===== src/rtl/f_fetch_unit.sv =====
// Instruction fetch stage: REQ/VALID/DISCARD handshake with instruction memory.
// Optional macro FETCH_BYPASS_EN forwards im_rdata straight to IR_F for one instruction per cycle.
module f_fetch_unit #(
  parameter int DATA_W = 32
) (
  input  logic              clk,
  input  logic              reset,
  input  logic              Stall,
  input  logic              Redirect,
  input  logic [DATA_W-1:0] Redirect_PC,
  output logic              im_req,
  output logic [DATA_W-1:0] im_addr,
  input  logic              im_ack,
  input  logic [DATA_W-1:0] im_rdata,
  output logic [DATA_W-1:0] IR_F,
  output logic [DATA_W-1:0] PC4_F
);

  typedef enum logic [1:0] {S_REQ, S_VALID, S_DISCARD} state_t;

  localparam logic [DATA_W-1:0] RESET_PC = DATA_W'(32'h0000_3000);
  localparam logic [DATA_W-1:0] STEP     = DATA_W'(4);

`ifdef FETCH_BYPASS_EN
  localparam bit BYPASS = 1'b1;
`else
  localparam bit BYPASS = 1'b0;
`endif

  state_t            state;
  logic [DATA_W-1:0] pc;
  logic [DATA_W-1:0] ir_buf;
  logic [DATA_W-1:0] pc4_buf;
  logic [DATA_W-1:0] hold_addr;
  logic [DATA_W-1:0] pc_next4;

  assign pc_next4 = pc + STEP;

  always_ff @(posedge clk or negedge reset) begin
    if (!reset) begin
      state     <= S_REQ;
      pc        <= RESET_PC;
      ir_buf    <= '0;
      pc4_buf   <= RESET_PC + STEP;
      hold_addr <= RESET_PC;
    end else begin
      case (state)
        S_REQ: begin
          if (Redirect) begin
            pc <= Redirect_PC;
            // Request still in flight: keep presenting its address until the ack retires it.
            if (!im_ack) begin
              hold_addr <= pc;
              state     <= S_DISCARD;
            end
          end else if (im_ack) begin
            if (BYPASS && !Stall) begin
              pc <= pc_next4;
            end else begin
              ir_buf  <= im_rdata;
              pc4_buf <= pc_next4;
              state   <= S_VALID;
            end
          end
        end
        S_VALID: begin
          if (Redirect) begin
            pc    <= Redirect_PC;
            state <= S_REQ;
          end else if (!Stall) begin
            pc    <= pc_next4;
            state <= S_REQ;
          end
        end
        S_DISCARD: begin
          if (Redirect) pc <= Redirect_PC;
          if (im_ack) state <= S_REQ;
        end
        default: state <= S_REQ;
      endcase
    end
  end

  always_comb begin
    im_req  = reset && (state != S_VALID);
    im_addr = (state == S_DISCARD) ? hold_addr : pc;
    IR_F    = '0;
    PC4_F   = pc_next4;
    if (state == S_VALID) begin
      IR_F  = ir_buf;
      PC4_F = pc4_buf;
    end
`ifdef FETCH_BYPASS_EN
    else if (state == S_REQ && reset && im_ack && !Redirect && !Stall) begin
      IR_F = im_rdata;
    end
`endif
  end

endmodule

===== config.mk =====
export PLATFORM = asap7
export DESIGN_NAME = f_fetch_unit
export DESIGN_NICKNAME = d
export VERILOG_FILES = /design/src/rtl/f_fetch_unit.sv
export SDC_FILE = /design/constraint.sdc
export NUM_CORES = 1
export LEC_CHECK = 0
export BUFFER_PORTS_ARGS = -buffer_cell BUFx3_ASAP7_75t_R
export CAP_MARGIN = 20
export CORE_MARGIN = 3
export CORE_UTILIZATION = 55
export CORNER = WC
export CTS_CLUSTER_SIZE = 28
export DETAILED_ROUTE_END_ITERATION = 10
export GPL_TIMING_DRIVEN = 0
export PLACE_DENSITY_LB_ADDON = 0.2
export SLEW_MARGIN = 20
export SYNTH_ARGS = -nofsm -noshare
export SYNTH_HDL_FRONTEND = slang
export SYNTH_SLANG_ARGS = --single-unit
export TNS_END_PERCENT = 5

===== constraint.sdc =====
# times in ps, capacitances in fF
create_clock -name clk -period 1605 [get_ports clk]
set_input_delay 80.25 -clock clk [delete_from_list [all_inputs] [get_ports clk]]
set_output_delay 80.25 -clock clk [all_outputs]
set_load 5 [all_outputs]

======== After elaboration in Yosys (flattened, before gate mapping) ========
Cells that the tools add are included.
storage, ports and cells
  register bits ........................... 130
  output and inout port bits .............. 97
  word-level logic and storage cells ...... 38
cells by class
  add/subtract/negate cells ............... 1
  equality and inequality tests ........... 8
  muxes and demuxes ....................... 14
  bitwise gates (word level) .............. 2
  reduce and logical (&&, ||, !) cells .... 8
operators with widths
  cell                     count
  $mux W32                 6
  $pmux W32 S2             1
  $add A32 B3 Y32 const B  1
  $mux W2                  6
  $ne A3 B3 Y1 const B     3
  $reduce_and A3 Y1        3
  $pmux W2 S3              1
  $ne A2 B1 Y1 const B     2
  $reduce_and A4 Y1        1
  $eq A2 B1 Y1 const B     1
  $eq A2 B2 Y1 const B     1
  $logic_not A2 Y1         1
  $ne A2 B2 Y1 const B     1
  $not A1 Y1               2
  $reduce_bool A2 Y1       1
  $reduce_or A2 Y1         1
  $logic_and A1 B1 Y1      1

======== Depth between registers and ports, before layout ========
  depth after elaboration ................. 4
  depth in mapped cells ................... 9
  mapped depth without buffers ............ 5

======== Worst setup path before layout ========
No wires, ideal clock.
  path type ............................... flip-flop to output port
  from .................................... register pc[4]
  to ...................................... output PC4_F[24]
  arrival ................................. 523.3 ps
  required time ........................... 1524.8 ps
  setup slack ............................. 1001.5 ps
  cell stages (with the launch flop) ...... 9
  cell sequence ........................... DFFASRHQNx1 -> OR4x1 -> BUFx3 -> OR4x1 -> BUFx6f -> OR4x1 -> AND2x2 -> AO32x1 -> BUFx3
between the ends
  cells in the longest elaborated chain, start to end .. 2
ends and longest elaborated chain
  what                      RTL line  source
  start: declaration        31        logic [DATA_W-1:0] pc;
  start signal: assignment  50        pc <= Redirect_PC;
  start signal: assignment  58        pc <= pc_next4;
  start signal: assignment  68        pc <= Redirect_PC;
  $add A32 B3 Y32           37        assign pc_next4 = pc + STEP;
  $mux W32                  89        if (state == S_VALID) begin
  end: declaration          16        output logic [DATA_W-1:0] PC4_F
Every way passes these cells.

======== Worst setup path after layout ========
Same ends and word-level chain as after synthesis.

==> run summary <==
Setup repair after global routing left no endpoint under its margin. Setup violations remaining at the end of the flow were counted as 0. The relative area change from synthesis to final layout is 29.1%. The instance count of the mapped netlist came out at 810. The antenna diode count is 0. Entering global routing, the biggest net connects 50 pins. The area of the mapped netlist came out at 112 um2. For the finished layout, the period the worst path requires is 811 ps. The largest fanout on the critical path came out at 10. The final core area utilization is 0.725. The cell sitting at the root of the clock tree is a BUFx4_ASAP7_75t_R.

The class of the worst hold path is in -> reg. IR analysis of the VDD net gives a maximum drop of 0.000754 V. The static leakage is 1500 nW. The number of design-rule violations left by the first detailed-router iteration came out at 187.

The die is 20.3 um wide. The data arrival time at the worst-slack endpoint came out at 730 ps. The number of storage elements in the synthesis netlist is 130. The share of the yosys chip area belonging to registers came out at 0.438. In the routed design, unresolved DRC markers number 0.

In this run the vertical extent of the chip is 20.3 um. The fraction of layout instances using a drive strength above 1 is 0.361. TritonCTS built the clock tree. The required time at the endpoint of the critical path came out at 1525 ps.

The total wirelength of the detailed-routed design is 3.15 mm. The depth of the CTS H-tree is 4. The remaining antenna violation count is 0. Across the run, the number of max-cap violations was 0. The routed wire length on M3 is 1.48 mm. Power spread over the standard cell area amounts to 2000 mW/mm2.

The filler cells instantiated in the layout total 1085. The half-perimeter wire length after detailed placement is 2.45 mm. For this run, the number of Yosys warnings is 1. The accumulated negative setup slack came out at 0 ps. The biggest area consumer among synthesized cells is DFFASRHQNx1_ASAP7_75t_R. The worst setup path is of the reg -> out kind. In this run the worst setup path begins at pc[4]$_DFFE_PN0P_. In the post-synthesis netlist, the biggest area contributors are DFFASRHQNx1_ASAP7_75t_R, NOR2x1_ASAP7_75t_R, AO21x1_ASAP7_75t_R. The count of buffers inserted at the top-level ports came out at 165. The flow ran to the end, and the final reports show no timing, DRC or antenna violations.

The library cells used most frequently in the layout, excluding fill and tap cells, are BUFx3_ASAP7_75t_R, DFFASRHQNx1_ASAP7_75t_R, TIEHIx1_ASAP7_75t_R. The buffer depth of the longest clock path is 2. The worst relative slew slack came out at 0.644.

The total number of vias is 9053. Summed over all layers, the global routing overflow is 0. The cell total after placement is 1210. The floorplan step defined a die boundary enclosing 412 um2.

The share of the clock period used by the worst path after layout came out at 0.505. The average via count per standard cell is 7.05. The max-slew violation count came out at 0. The amount of wire on M4 after detailed routing is 472 um. The most frequent standard cell in the layout excluding fill and tap cells is BUFx3_ASAP7_75t_R. The later-pin clock latency in the skew report is 124 ps. The number of unique standard cell types used by synthesis came out at 28. The clock buffer count from CTS is 17. The hold path startpoint is Redirect_PC[9]. The length of the first detailed-routing pass in iterations came out at 6. The core footprint came out at 200 um2.

The number of sinks driven by the clock tree is 130. The initial utilization of the core area, before any placement, comes to 0.562. The quantity of gates resized following cts came out at 0.

The number of core rows is 52. The transition at the pin with the smallest max-transition slack came out at 114 ps. The post-route M2 wirelength came out at 1.03 mm. The clock slew seen by the registers of the worst setup and hold paths came out at 24 ps. The number of ports placed on the die boundary is 166.

The final-stage net count is 1238. The global-route wire length before repair came out at 4.71 mm. The worst setup path is launched from a register. The routed wirelength normalized by instance count came out at 2.45 um.

The clock skew after layout came out at 8.51 ps. The routability congestion estimate from global placement came out at 0.598. The total global routing track utilization is 0.0910. STA classifies the critical path endpoint as an output pin. The count of cells in the finished layout, fillers not included, comes to 1285. The share of Yosys cell area claimed by the top area cell type is 0.438. Derived from the worst setup path, the maximum achievable clock frequency is 1.23 GHz. The count of endpoints failing hold in the final timing report came out at 0.

The via count of the first global-routing pass is 8258. The post-synthesis average cell area came out at 0.139 um2. The startpoint identified for the worst register-to-register timing path is pc[4]$_DFFE_PN0P_. On the final layout, the worst hold slack is 9.88 ps.
==> cell usage after synthesis <==
cell,count
AND4x1_ASAP7_75t_R,2
XOR2x2_ASAP7_75t_R,3
DFFASRHQNx1_ASAP7_75t_R,130
OAI22x1_ASAP7_75t_R,11
OAI21x1_ASAP7_75t_R,18
XNOR2x2_ASAP7_75t_R,13
NOR3x1_ASAP7_75t_R,2
INVx1_ASAP7_75t_R,32
AO221x1_ASAP7_75t_R,1
BUFx3_ASAP7_75t_R,3
AO21x1_ASAP7_75t_R,92
BUFx6f_ASAP7_75t_R,3
AO22x1_ASAP7_75t_R,11
OA21x2_ASAP7_75t_R,33
NOR2x1_ASAP7_75t_R,103
AOI21x1_ASAP7_75t_R,59
AO32x1_ASAP7_75t_R,4
OA211x2_ASAP7_75t_R,9
OR3x1_ASAP7_75t_R,29
TIEHIx1_ASAP7_75t_R,1
BUFx2_ASAP7_75t_R,74
NAND2x1_ASAP7_75t_R,61
AND3x1_ASAP7_75t_R,48
OR4x1_ASAP7_75t_R,20
OR5x1_ASAP7_75t_R,2
OA22x2_ASAP7_75t_R,1
AND2x2_ASAP7_75t_R,41
OR2x2_ASAP7_75t_R,4
==> sequential cells by signal, indices dropped and copies added (netlist names) <==
register   flops
hold_addr     32
ir_buf        32
pc            32
pc4_buf       32
state          2
==> what timing repair did <==
action | 4_1_cts | 5_1_grt
hold endpoints to repair | 73 | 1
hold buffers | 41 | 1
setup endpoints to repair | 0 | 0
setup buffers | 0 | 0
==> through the flow <==
| step | worst slack, ps | area (um2) | power (mW) |
|---|---|---|---|
| final | 794 | 145 | 0.290 |
| after floorplan | 1001 | 118 | 0.181 |
| after global routing | 779 | 145 | 0.298 |
| after detailed placement | 931 | 137 | 0.211 |
| after global placement | 932 | 136 | 0.209 |
| after CTS | 794 | 145 | 0.290 |
==> critical path: stages, from the launching register on <==
cell and delay (ps):
DFFASRHQNx1_ASAP7_75t_R 127, OR4x1_ASAP7_75t_R 72, BUFx3_ASAP7_75t_R 43, OR4x1_ASAP7_75t_R 78, BUFx6f_ASAP7_75t_R 44, OR4x1_ASAP7_75t_R 84, AND2x2_ASAP7_75t_R 44, AO32x1_ASAP7_75t_R 48
BUFx3_ASAP7_75t_R 29, BUFx3_ASAP7_75t_R 34
==> worst paths after layout <==
check	endpoint	slack (ps)	cells after the start
min reg2reg	hold_addr[7]$_DFFE_PN0P_	83	1
max in group asynchronous	pc[28]$_DFFE_PN0P_	1406	7
min in group asynchronous	pc[12]$_DFFE_PN1P_	15	4
max	PC4_F[24]	794	9
max reg2reg	pc4_buf[28]$_DFFE_PN0P_	1032	7
min	pc[9]$_DFFE_PN0P_	10	4
==> power by group <==
part	internal, mW	leakage, nW	switching [mW]	total [mW]
logic	0.0484	1080	0.0569	0.106
clock network	0.0465	104	0.0321	0.0787
registers	0.0897	322	0.0147	0.105
total	0.185	1500	0.104	0.290
==> routing by layer <==
metal	share of wire	up-vias	track usage
M6	0	0	0
M4	0.15	115	0.0434
M3	0.47	725	0.179
M2	0.33	4888	0.191
M7	0	-	0
M1	-	3325	-
M5	0.054	0	0.0326
==> cell families (layout without fill, tap and decap cells) <==
kind of cell | after synthesis | after routing | share of synthesized area
simple gates | 312 | 312 | 0.247
other cells | 1 | 130 | 0.000389
flops | 130 | 130 | 0.438
buf+inv | 112 | 354 | 0.0666
xor+xnor | 16 | 16 | 0.0228
compound gates | 239 | 239 | 0.225
==> area by class of cell <==
class,count,area (um2),share of cell area
clock inverter,9,0.831,0.00572
tie,130,5.69,0.0392
buffer,80,6.09,0.0420
clock buffer,22,4.36,0.0300
multi-input combinational,567,55.6,0.383
tap,104,3.03,0.0209
sequential,130,49.3,0.339
timing repair buffer,211,18.9,0.130
inverter,32,1.40,0.00964
Note: power is estimated with default switching activity, not from simulation.
